### config.mk
export PLATFORM = ihp-sg13g2
export DESIGN_NAME = vend_session_controller
export DESIGN_NICKNAME = d
export VERILOG_FILES = /design/src/rtl/vend_session_controller.sv
export SDC_FILE = /design/constraint.sdc
export NUM_CORES = 1
export LEC_CHECK = 0
export ABC_AREA = 0
export BUFFER_PORTS_ARGS = -buffer_cell sg13g2_buf_2
export CORE_MARGIN = 20
export CORE_UTILIZATION = 45
export CTS_BUF_LIST = sg13g2_buf_2
export DETAILED_ROUTE_END_ITERATION = 10
export PLACE_DENSITY = 0.65
export SLEW_MARGIN = 10
export SYNTH_ARGS = -nofsm -noshare
export SYNTH_HDL_FRONTEND = slang
export SYNTH_SLANG_ARGS = --single-unit
### constraint.sdc
create_clock -name clock -period 1.92 [get_ports clock]
set_input_delay 0.288 -clock clock [delete_from_list [all_inputs] [get_ports clock]]
set_output_delay 0.288 -clock clock [all_outputs]
set_load 0.02 [all_outputs]
### src/rtl/vend_session_controller.sv
// Vending session controller: sequences buy, owner charge, owner withdraw and
// status requests through one shared stock/bank datapath.
module vend_session_controller #(
    parameter int unsigned NUM_ITEMS  = 4,
    parameter int unsigned STOCK_W    = 4,
    parameter int unsigned MONEY_W    = 8,
    parameter int unsigned PRICE0     = 5,
    parameter int unsigned PRICE1     = 7,
    parameter int unsigned PRICE2     = 10,
    parameter int unsigned PRICE3     = 12,
    parameter logic [5:0]  OWNER_PASS = 6'b001101,
    parameter int unsigned TIMEOUT    = 255
) (
    input  logic               clock,
    input  logic               reset,
    input  logic               start,
    input  logic [1:0]         usermode,
    input  logic [1:0]         stuffmode,
    input  logic [5:0]         ownerpass,
    input  logic [STOCK_W-1:0] addsize,
    input  logic [MONEY_W-1:0] withdrawmoney,
    input  logic               coin_valid,
    input  logic [3:0]         coin_value,
    input  logic               canclebutton,
    output logic               busy,
    output logic [MONEY_W-1:0] credit,
    output logic [MONEY_W-1:0] pmoney,
    output logic [STOCK_W-1:0] stock_level,
    output logic               product_valid,
    output logic [1:0]         product_id,
    output logic               change_valid,
    output logic [MONEY_W-1:0] change_amount,
    output logic               payout_valid,
    output logic [MONEY_W-1:0] payout_amount,
    output logic               coin_reject,
    output logic [3:0]         redlight
);

    localparam int unsigned TW = $clog2(TIMEOUT + 1);

    typedef enum logic [2:0] {
        IDLE,
        COLLECT,
        VEND,
        CHARGE,
        WITHDRAW,
        STATUS
    } state_t;

    state_t             state;
    logic [1:0]         item_q;
    logic [STOCK_W-1:0] addsize_q;
    logic [MONEY_W-1:0] wd_q;
    logic [TW-1:0]      timer;
    logic [STOCK_W-1:0] stock [NUM_ITEMS];
    logic [MONEY_W-1:0] price;
    logic [MONEY_W:0]   coin_sum;
    logic [MONEY_W:0]   bank_sum;
    logic [STOCK_W:0]   stock_sum;

    always_comb begin
        price = MONEY_W'(PRICE0);
        case (item_q)
            2'd0:    price = MONEY_W'(PRICE0);
            2'd1:    price = MONEY_W'(PRICE1);
            2'd2:    price = MONEY_W'(PRICE2);
            default: price = MONEY_W'(PRICE3);
        endcase
    end

    // One extra bit on each sum exposes the overflow that must be refused.
    assign coin_sum    = {1'b0, credit} + (MONEY_W+1)'(coin_value);
    assign bank_sum    = {1'b0, pmoney} + {1'b0, price};
    assign stock_sum   = {1'b0, stock[item_q]} + {1'b0, addsize_q};
    assign busy        = (state != IDLE);
    assign stock_level = stock[item_q];

    always_ff @(posedge clock) begin
        if (reset) begin
            state         <= IDLE;
            item_q        <= '0;
            addsize_q     <= '0;
            wd_q          <= '0;
            timer         <= '0;
            credit        <= '0;
            pmoney        <= '0;
            product_valid <= 1'b0;
            product_id    <= '0;
            change_valid  <= 1'b0;
            change_amount <= '0;
            payout_valid  <= 1'b0;
            payout_amount <= '0;
            coin_reject   <= 1'b0;
            redlight      <= '0;
            for (int unsigned i = 0; i < NUM_ITEMS; i++) stock[i] <= '0;
        end else begin
            product_valid <= 1'b0;
            change_valid  <= 1'b0;
            payout_valid  <= 1'b0;
            coin_reject   <= 1'b0;
            change_amount <= '0;
            payout_amount <= '0;
            case (state)
                IDLE: begin
                    if (start) begin
                        item_q    <= stuffmode;
                        addsize_q <= addsize;
                        wd_q      <= withdrawmoney;
                        redlight  <= '0;
                        credit    <= '0;
                        timer     <= '0;
                        case (usermode)
                            2'd0: begin
                                if (stock[stuffmode] == '0) redlight[0] <= 1'b1;
                                else                        state <= COLLECT;
                            end
                            2'd1: begin
                                if (ownerpass != OWNER_PASS) redlight[1] <= 1'b1;
                                else                         state <= CHARGE;
                            end
                            2'd2: begin
                                if (ownerpass != OWNER_PASS) redlight[2] <= 1'b1;
                                else                         state <= WITHDRAW;
                            end
                            default: state <= STATUS;
                        endcase
                    end
                end
                COLLECT: begin
                    if (canclebutton) begin
                        coin_reject   <= coin_valid;
                        change_valid  <= (credit != '0);
                        change_amount <= credit;
                        credit        <= '0;
                        state         <= IDLE;
                    end else if (coin_valid && !coin_sum[MONEY_W]) begin
                        credit <= coin_sum[MONEY_W-1:0];
                        timer  <= '0;
                        if (coin_sum[MONEY_W-1:0] >= price) state <= VEND;
                    end else begin
                        // A refused coin does not restart the idle timeout.
                        coin_reject <= coin_valid;
                        if (timer == TW'(TIMEOUT - 1)) begin
                            change_valid  <= (credit != '0);
                            change_amount <= credit;
                            credit        <= '0;
                            state         <= IDLE;
                        end else begin
                            timer <= timer + TW'(1);
                        end
                    end
                end
                VEND: begin
                    if (bank_sum[MONEY_W]) begin
                        redlight[0]   <= 1'b1;
                        change_valid  <= (credit != '0);
                        change_amount <= credit;
                    end else begin
                        product_valid  <= 1'b1;
                        product_id     <= item_q;
                        stock[item_q]  <= stock[item_q] - STOCK_W'(1);
                        pmoney         <= bank_sum[MONEY_W-1:0];
                        change_valid   <= (credit != price);
                        change_amount  <= credit - price;
                    end
                    credit <= '0;
                    state  <= IDLE;
                end
                CHARGE: begin
                    stock[item_q] <= stock_sum[STOCK_W] ? '1 : stock_sum[STOCK_W-1:0];
                    state         <= IDLE;
                end
                WITHDRAW: begin
                    if (wd_q <= pmoney) begin
                        pmoney        <= pmoney - wd_q;
                        payout_valid  <= 1'b1;
                        payout_amount <= wd_q;
                    end else begin
                        redlight[2] <= 1'b1;
                    end
                    state <= IDLE;
                end
                STATUS:  state <= IDLE;
                default: state <= IDLE;
            endcase
        end
    end

endmodule

==> impl_metrics.yaml, run 1 <==
yosys:
  ys_ff_latch: 84
  ys_seq_area_frac: 0.431
  syn_area_sq_mm: 0.00955
  yosys_warnings: 1
  syn_inst: 654
  synth_top_area_frac: 0.431
  yosys.cell_types.count: 39
  synth.area.top_cells: "dfrbpq_1, a21oi_1, nand2_1"
  synth.avg_cell_area_sq_um: 14.6
  synth_top_cell_by_area: "dfrbpq_1"
worst_hold_path:
  hp-start: "withdrawmoney[7]"
  hold_end: "wd_q[7]"
  holdCritPathClass: "in -> reg"
  holdPathStages: 3
clocking:
  clock_latency_ns: 0.34
  numCtsBuffers: 17
  root_buffer: "buf_2"
  cts.hold.buffers_added: 0
  cts.htree.levels: 4
  cts_tree: "done"
  cts-resized-gates: 0
  clock-sinks: 84
  path_clk_slew_ns: 0.08
  cts_setup_buffers: 0
  cts_buffer_depth: 2
timing:
  slew_headroom: 0.828
  drv_fanout: 1
  finalCritPeriodShare: 0.919
  setup_tns_ns: 0
  worst_pin_slew_ns: 0.432
  period_needed_ns: 1.76
  rsz0062_at_grt: "no"
  clock_skew_ns: 0.0145
  slew_viol_final: 0
  finalHoldViolCount: 0
  setup_violations: 0
  fmax_mhz: 567
global_route:
  antenna_found_initial: 0
  grt_max_degree: 17
  grt-ovfl-total: 0
  grt_pass1_wl_mm: 31.6
  grt_pass1_vias: 4861
  grtUsageTotal: 0.0794
power_and_ir_drop:
  ir_drop_mv: 4.90
  cellPowerDensity_mw_per_mm2: 324
  p_leak_nw: 614
finish:
  final_common_cell: "buf_2"
  area_delta_synth_final_pct: 15.0
  drive_above_1_share: 0.123
  final_area_sq_mm: 0.0110
  n_antenna_cell: 0
  layout_common_cells: "buf_2, dfrbpq_1, tiehi"
  num-fill-cells: 1227
  fin_nets: 860
routing:
  drc: 0
  vias_per_cell: 5.75
  drtPass1Iterations: 4
  totalWireLength_mm: 20.0
  via_count: 4826
  antenna_left: 0
  wl_per_cell_um: 23.9
  dr.first_iter.drc_count: 266
worst_setup_path:
  worst-setup-path-type: "reg -> reg"
  start_kind: "flop"
  reg2reg_from: "pmoney[1]"
  reg2reg_depth: 9
  r2r-end: "pmoney[2]"
  crit_path_max_fanout: 8
  ff2ff_setup_slack_ns: 0.16
  cp.required_ns: 2.15
  critPathArrivalTime_ns: 1.99
  end_kind: "flop"
place:
  placed_area_sq_mm: 0.0108
  gp_congestion: 0.532
  dp_hpwl_mm: 15.9
  port_buffers: 76
die:
  core_area_sq_mm: 0.0203
  die-area_sq_mm: 0.0345
  tap_cells: 0
  die_x_um: 186
  start_util: 0.469
  row_count: 37
  top_level_ports: 78
  die_height_um: 186
run_status:
  status: "finished, violations left"
  violations: "max-fanout violations"
flow_run:
  drv_cap: 0
worst max path at each step:
stage / start / slack, ns / endpoint
2_1_floorplan: pmoney[1] / 0.32 / payout_amount[7]
3_3_place_gp: coin_value[1] / 0.23 / credit[6]
3_5_place_dp: coin_value[1] / 0.18 / timer[4]
4_1_cts: wd_q[1] / 0.15 / pmoney[4]
5_1_grt: pmoney[1] / 0.03 / pmoney[0]
6_report: pmoney[1] / 0.16 / pmoney[2]
synth_stat cells:
cell       n
nand2b_1   8
nand2b_2   1
nor4_1    11
and3_1     4
a22oi_1   12
dfrbpq_1  84
a221oi_1   9
tiehi      1
or4_1      2
nand4_1    6
nor2b_1   30
nand2_2    3
nand3_1   17
nor2b_2    1
buf_8      2
and2_1    26
tielo      1
nor2_1    67
a21oi_1   69
xnor2_1   12
nor3_1    21
buf_4      2
inv_2      1
nand3b_1   8
o21ai_1   55
mux4_1     4
nand2_1   73
inv_1     26
or2_1      7
xor2_1    10
and4_1     2
a21oi_2    1
or3_1      2
nor2_2     1
buf_1     41
a21o_1     7
and2_2     1
mux2_1    21
buf_2      5
metal layers:
layer | vias up | track usage | routed length (um) | share of wire
Metal5 | - | 0 | 0 | 0
Metal4 | 0 | 0.00210 | 615 | 0.031
Metal3 | 103 | 0.128 | 9070 | 0.45
Metal2 | 2151 | 0.195 | 10300 | 0.52
Metal1 | 2572 | - | - | -
cells by family after synthesis:
family	after synthesis	share of synthesized area
and+or+nand+nor	291	0.263
AOI/OAI and AO/OA	153	0.156
muxes	25	0.0559
other	2	0.00152
buffers and inverters	77	0.0595
xor gates and xnor gates	22	0.0334
DFF	84	0.431
sequential cells by signal, summed over array words and instances (netlist names), named ones only:
signal,cells
state,3
payout_amount,8
change_valid,1
stock,16
pmoney,8
item_q,2
timer,8
change_amount,8
wd_q,8
coin_reject,1
addsize_q,4
payout_valid,1
redlight,3
credit,8
product_id,2
product_valid,1
power by group:
part | switching [mW] | internal, mW
registers | 0.0472 | 2.42
logic | 0.306 | 0.196
clock network | 0.397 | 0.192
total | 0.750 | 2.81
layout make-up:
type	count	area, sq um	area share
Clock inverter	12	65.3	0.00595
Multi-Input combinational cell	491	4850	0.442
Tie cell	85	617	0.0562
Timing Repair Buffer	123	1030	0.0940
Clock buffer	17	154	0.0140
Inverter	27	149	0.0135
Sequential cell	84	4120	0.375
stage by stage:
stage	std cells	hold slack [ns]	utilization	power [mW]	setup slack (ns)
2_1_floorplan	737	0.275	-	2.87	0.325
3_3_place_gp	810	0.290	0.529	3.00	0.234
3_5_place_dp	810	0.294	0.529	3.02	0.183
4_1_cts	839	0.0815	0.540	3.59	0.153
5_1_grt	839	0.0566	0.540	3.71	0.0306
6_report	839	0.104	0.540	3.56	0.155
worst max-delay path, cell delays in order (launching register included):
cell	delay, ns
dfrbpq_1	0.28
nand2b_2	0.08
a221oi_1	0.24
o21ai_1	0.17
nand4_1	0.08
nand4_1	0.20
o21ai_1	0.18
buf_2	0.17
a22oi_1	0.09
mux2_1	0.15
Note: power is estimated with default switching activity, not from simulation.
==> run 2: changes to the inputs <==
clock period = 1.9 ns   (was 1.92 ns; I/O delays follow)
==> run 2 against run 1 <==
Compared with the run above:
- the flow still finishes with violations (max-fanout violations)
- routed wire length is 1.0% lower
- setup slack worse by 0.021 ns
- largest power group unchanged
- cell area hardly changed
- die area stayed put
- combinational power hardly changed
- utilization hardly changed
- highest routed layer is now Metal5
- largest cell class unchanged
- first-iteration DRC count is 8.3% higher
- non-clock buffer count is 1 lower
- clock power is 4.1% higher
==> impl_metrics.yaml, run 2 (synthesized netlist as in run 1, its figures left out) <==
worst_setup_path:
  reg2reg_from: "pmoney[1]"
  reg2reg_depth: 10
  r2r-end: "pmoney[4]"
  cp.required_ns: 2.13
  crit_path_max_fanout: 8
  start_kind: "flop"
  worst-setup-path-type: "reg -> reg"
  critPathArrivalTime_ns: 2.00
  ff2ff_setup_slack_ns: 0.13
  end_kind: "flop"
finish:
  final_area_sq_mm: 0.0110
  regMostFlops: "stock"
  fin_nets: 859
  area_delta_synth_final_pct: 15.0
  n_antenna_cell: 0
  layout_common_cells: "buf_2, dfrbpq_1, tiehi"
  num-fill-cells: 1195
  drive_above_1_share: 0.124
  final_common_cell: "buf_2"
  largest_reg_flops: 16
place:
  port_buffers: 76
  gp_congestion: 0.534
  placed_area_sq_mm: 0.0107
  dp_hpwl_mm: 15.9
die:
  row_count: 37
  start_util: 0.469
  tap_cells: 0
  die_x_um: 186
  die_height_um: 186
  top_level_ports: 78
  die-area_sq_mm: 0.0345
  core_area_sq_mm: 0.0203
clocking:
  numCtsBuffers: 17
  cts-resized-gates: 0
  cts_tree: "done"
  root_buffer: "buf_2"
  cts_setup_buffers: 0
  cts.hold.buffers_added: 0
  cts.htree.levels: 4
  clock-sinks: 84
  clock_latency_ns: 0.35
  cts_buffer_depth: 2
  path_clk_slew_ns: 0.08
timing:
  finalHoldViolCount: 0
  setup_tns_ns: 0
  worst_pin_slew_ns: 0.463
  clock_skew_ns: 0.0168
  setup_violations: 0
  drv_fanout: 1
  rsz0062_at_grt: "no"
  finalCritPeriodShare: 0.929
  fmax_mhz: 566
  slew_headroom: 0.815
  period_needed_ns: 1.77
  slew_viol_final: 0
routing:
  drt-metal2-wl_mm: 10.3
  wl_per_cell_um: 23.6
  antenna_left: 0
  via_count: 4873
  dr.first_iter.drc_count: 288
  drc: 0
  vias_per_cell: 5.82
  totalWireLength_mm: 19.8
  wl_metal3_mm: 8.94
  drtPass1Iterations: 4
  routed-wl-metal4_um: 614
worst_hold_path:
  hold_end: "wd_q[2]"
  holdCritPathClass: "in -> reg"
  hp-start: "withdrawmoney[2]"
  holdPathStages: 3
run_status:
  status: "finished, violations left"
  violations: "max-fanout violations"
flow_run:
  drv_cap: 0
global_route:
  grt_pass1_wl_mm: 30.8
  grt_max_degree: 17
  grt_pass1_vias: 4804
  grtUsageTotal: 0.0775
  antenna_found_initial: 0
  grt-ovfl-total: 0
power_and_ir_drop:
  p_leak_nw: 622
  cellPowerDensity_mw_per_mm2: 329
  ir_drop_mv: 6.74
==> run 2: how the worst max path moves through the flow <==
stage	from	to	slack [ns]	cells after the start
2_1_floorplan	pmoney[1]	payout_amount[7]	0.30	11
3_3_place_gp	wd_q[1]	pmoney[0]	0.21	9
3_5_place_dp	pmoney[1]	pmoney[4]	0.16	9
4_1_cts	pmoney[1]	pmoney[4]	0.12	9
5_1_grt	pmoney[1]	pmoney[4]	0.03	10
6_report	pmoney[1]	pmoney[4]	0.13	10
==> run 2: where the power goes <==
part | total, mW | internal [mW] | switching [mW]
clock | 0.613 | 0.194 | 0.418
combinational | 0.505 | 0.199 | 0.306
sequential | 2.49 | 2.45 | 0.0492
total | 3.61 | 2.84 | 0.773
==> run 2: final cells by class <==
class	count	area [sq um]	area share
flip-flops and latches	84	4120	0.375
tie cells	85	617	0.0562
inverters	27	149	0.0136
clock inverters	12	65.3	0.00595
clock buffers	17	154	0.0140
multi-input cells	491	4850	0.442
repair buffers	122	1030	0.0936
==> run 2: worst max-delay path: stages, from the launching register on <==
cell,delay [ns]
dfrbpq_1,0.29
nand2b_2,0.08
a221oi_1,0.15
buf_2,0.12
o21ai_1,0.12
nand4_1,0.08
nand4_1,0.20
o21ai_1,0.16
buf_1,0.19
a21oi_1,0.11
mux2_1,0.14
==> run 2: per-layer routing <==
metal / GRT usage / part of all wire / vias to the layer above
Metal5: 0 / 0.00035 / -
Metal4: 0 / 0.031 / 2
Metal3: 0.127 / 0.45 / 129
Metal2: 0.190 / 0.52 / 2174
Metal1: - / - / 2568
==> run 2: metrics by stage <==
step,worst slack (ns),util,hold WS [ns],power (mW),cells
global route,0.0277,0.540,0.0420,3.75,838
floorplan,0.305,-,0.275,2.90,737
CTS,0.119,0.539,0.0730,3.63,837
detailed placement,0.162,0.528,0.293,3.04,808
finish,0.134,0.540,0.0952,3.61,838
global placement,0.215,0.528,0.287,3.03,808
==> run 3: changes to the inputs <==
CORE_MARGIN = default   (was 20)
==> run 3 against run 2 <==
Compared with the run above:
- the flow still finishes with violations (max-fanout violations)
- hold slack got worse by 0.0032 ns
- utilization shrank 1.2 points
- critical path depth down 2
- register-to-register slack better by 0.05 ns
- clock power hardly changed
- clock-buffer cell count is the same
- non-clock buffer count rose by 1
- clock skew about the same
- final cell count up 0.12%
- highest routed layer unchanged
==> impl_metrics.yaml, run 3 (synthesized netlist as in run 1, its figures left out) <==
routing:
  totalWireLength_mm: 20.1
  dr.first_iter.drc_count: 328
  antenna_left: 0
  drc: 0
  via_count: 5009
  drt-metal2-wl_mm: 10.3
  wl_per_cell_um: 24.0
  vias_per_cell: 5.97
  routed-wl-metal4_um: 822
  wl_metal3_mm: 8.94
  drtPass1Iterations: 6
place:
  gp_congestion: 0.530
  dp_hpwl_mm: 15.7
  port_buffers: 76
  placed_area_sq_mm: 0.0108
global_route:
  grt_pass1_vias: 5006
  grt_max_degree: 17
  grt-ovfl-total: 0
  grtUsageTotal: 0.0846
  grt_pass1_wl_mm: 32.4
  antenna_found_initial: 0
finish:
  area_delta_synth_final_pct: 15.1
  num-fill-cells: 1239
  largest_reg_flops: 16
  final_area_sq_mm: 0.0110
  layout_common_cells: "buf_2, dfrbpq_1, tiehi"
  regMostFlops: "stock"
  fin_nets: 860
  n_antenna_cell: 0
  final_common_cell: "buf_2"
  drive_above_1_share: 0.125
timing:
  rsz0062_at_grt: "no"
  clock_skew_ns: 0.0166
  period_needed_ns: 1.72
  worst_pin_slew_ns: 0.457
  setup_violations: 0
  slew_viol_final: 0
  setup_tns_ns: 0
  finalHoldViolCount: 0
  fmax_mhz: 583
  finalCritPeriodShare: 0.903
  slew_headroom: 0.818
  drv_fanout: 1
die:
  die-area_sq_mm: 0.0326
  tap_cells: 0
  start_util: 0.459
  die_height_um: 181
  top_level_ports: 78
  row_count: 38
  core_area_sq_mm: 0.0208
  die_x_um: 181
power_and_ir_drop:
  ir_drop_mv: 7.58
  internal_power_mw: 2.84
  cellPowerDensity_mw_per_mm2: 329
  p_comb_frac: 0.141
  switching_power_uw: 778
  switching_share: 0.215
  clkPwrFrac: 0.170
  p_seq_frac: 0.689
  p_leak_nw: 649
run_status:
  violations: "max-fanout violations"
  status: "finished, violations left"
worst_setup_path:
  ff2ff_setup_slack_ns: 0.18
  start_kind: "flop"
  crit_path_max_fanout: 5
  worst-setup-path-type: "reg -> reg"
  cp.required_ns: 2.13
  end_kind: "flop"
  critPathArrivalTime_ns: 1.95
clocking:
  cts_tree: "done"
  root_buffer: "buf_2"
  numCtsBuffers: 17
  cts_buffer_depth: 2
  cts.htree.levels: 4
  clock-sinks: 84
  clock_latency_ns: 0.36
  path_clk_slew_ns: 0.08
flow_run:
  drv_cap: 0
worst_hold_path:
  holdCritPathClass: "in -> reg"
[run 3: changes by cell type in the layout (fill, tap and decap cells not counted), sizes merged]
cell  previous run  this run
buf            139       140
[run 3: power by group through the flow]
stage               clock (mW)  sequential (mW)  combinational, mW
floorplan                    0             2.53              0.373
global placement             0             2.54              0.493
detailed placement           0             2.54              0.500
CTS                      0.638             2.49              0.503
global route             0.718             2.49              0.571
finish                   0.615             2.49              0.510
[run 3: cell type report]
| cell class | instances | area [sq um] | area share |
|---|---|---|---|
| Multi-Input combinational cell | 491 | 4850 | 0.441 |
| Sequential cell | 84 | 4120 | 0.375 |
| Timing Repair Buffer | 123 | 1040 | 0.0943 |
| Clock inverter | 12 | 65.3 | 0.00595 |
| Clock buffer | 17 | 154 | 0.0140 |
| Tie cell | 85 | 617 | 0.0562 |
| Inverter | 27 | 149 | 0.0135 |
[run 3: path summary, 6_finish.rpt]
path              endpoint     startpoint  cells past startpoint
max reg2reg    stock[2][0]           flop                      8
max            stock[2][0]           flop                      8
min reg2reg  product_id[0]  product_id[0]                      2
min           addsize_q[0]     addsize[0]                      3
[run 3: timing repair]
item,in CTS,in global routing
gates resized for setup,0,1
setup endpoints to repair,0,6
hold buffers,0,0
setup buffers,0,1
[run 3: critical path: stages, from the launching register on]
cell	delay [ns]
dfrbpq_1	0.33
mux4_1	0.34
nor2_1	0.20
o21ai_1	0.14
a22oi_1	0.20
a21oi_1	0.11
nand2b_1	0.09
nand2_1	0.10
o21ai_1	0.08
[run 3: metal layers]
metal	part of all wire	vias up	track usage
Metal1	-	2575	-
Metal2	0.51	2271	0.214
Metal3	0.44	159	0.132
Metal4	0.041	4	0.00109
Metal5	0.0016	-	0
[run 3: per-stage QoR]
| step | power (mW) | instances | setup WS [ns] | util | hold WS [ns] |
|---|---|---|---|---|---|
| after global placement | 3.04 | 809 | 0.223 | 0.517 | 0.292 |
| after CTS | 3.63 | 838 | 0.159 | 0.527 | 0.0765 |
| after global routing | 3.78 | 839 | 0.00873 | 0.528 | 0.0378 |
| after floorplan | 2.90 | 737 | 0.305 | - | 0.275 |
| after detailed placement | 3.05 | 809 | 0.129 | 0.517 | 0.294 |
| final | 3.62 | 839 | 0.183 | 0.528 | 0.0920 |
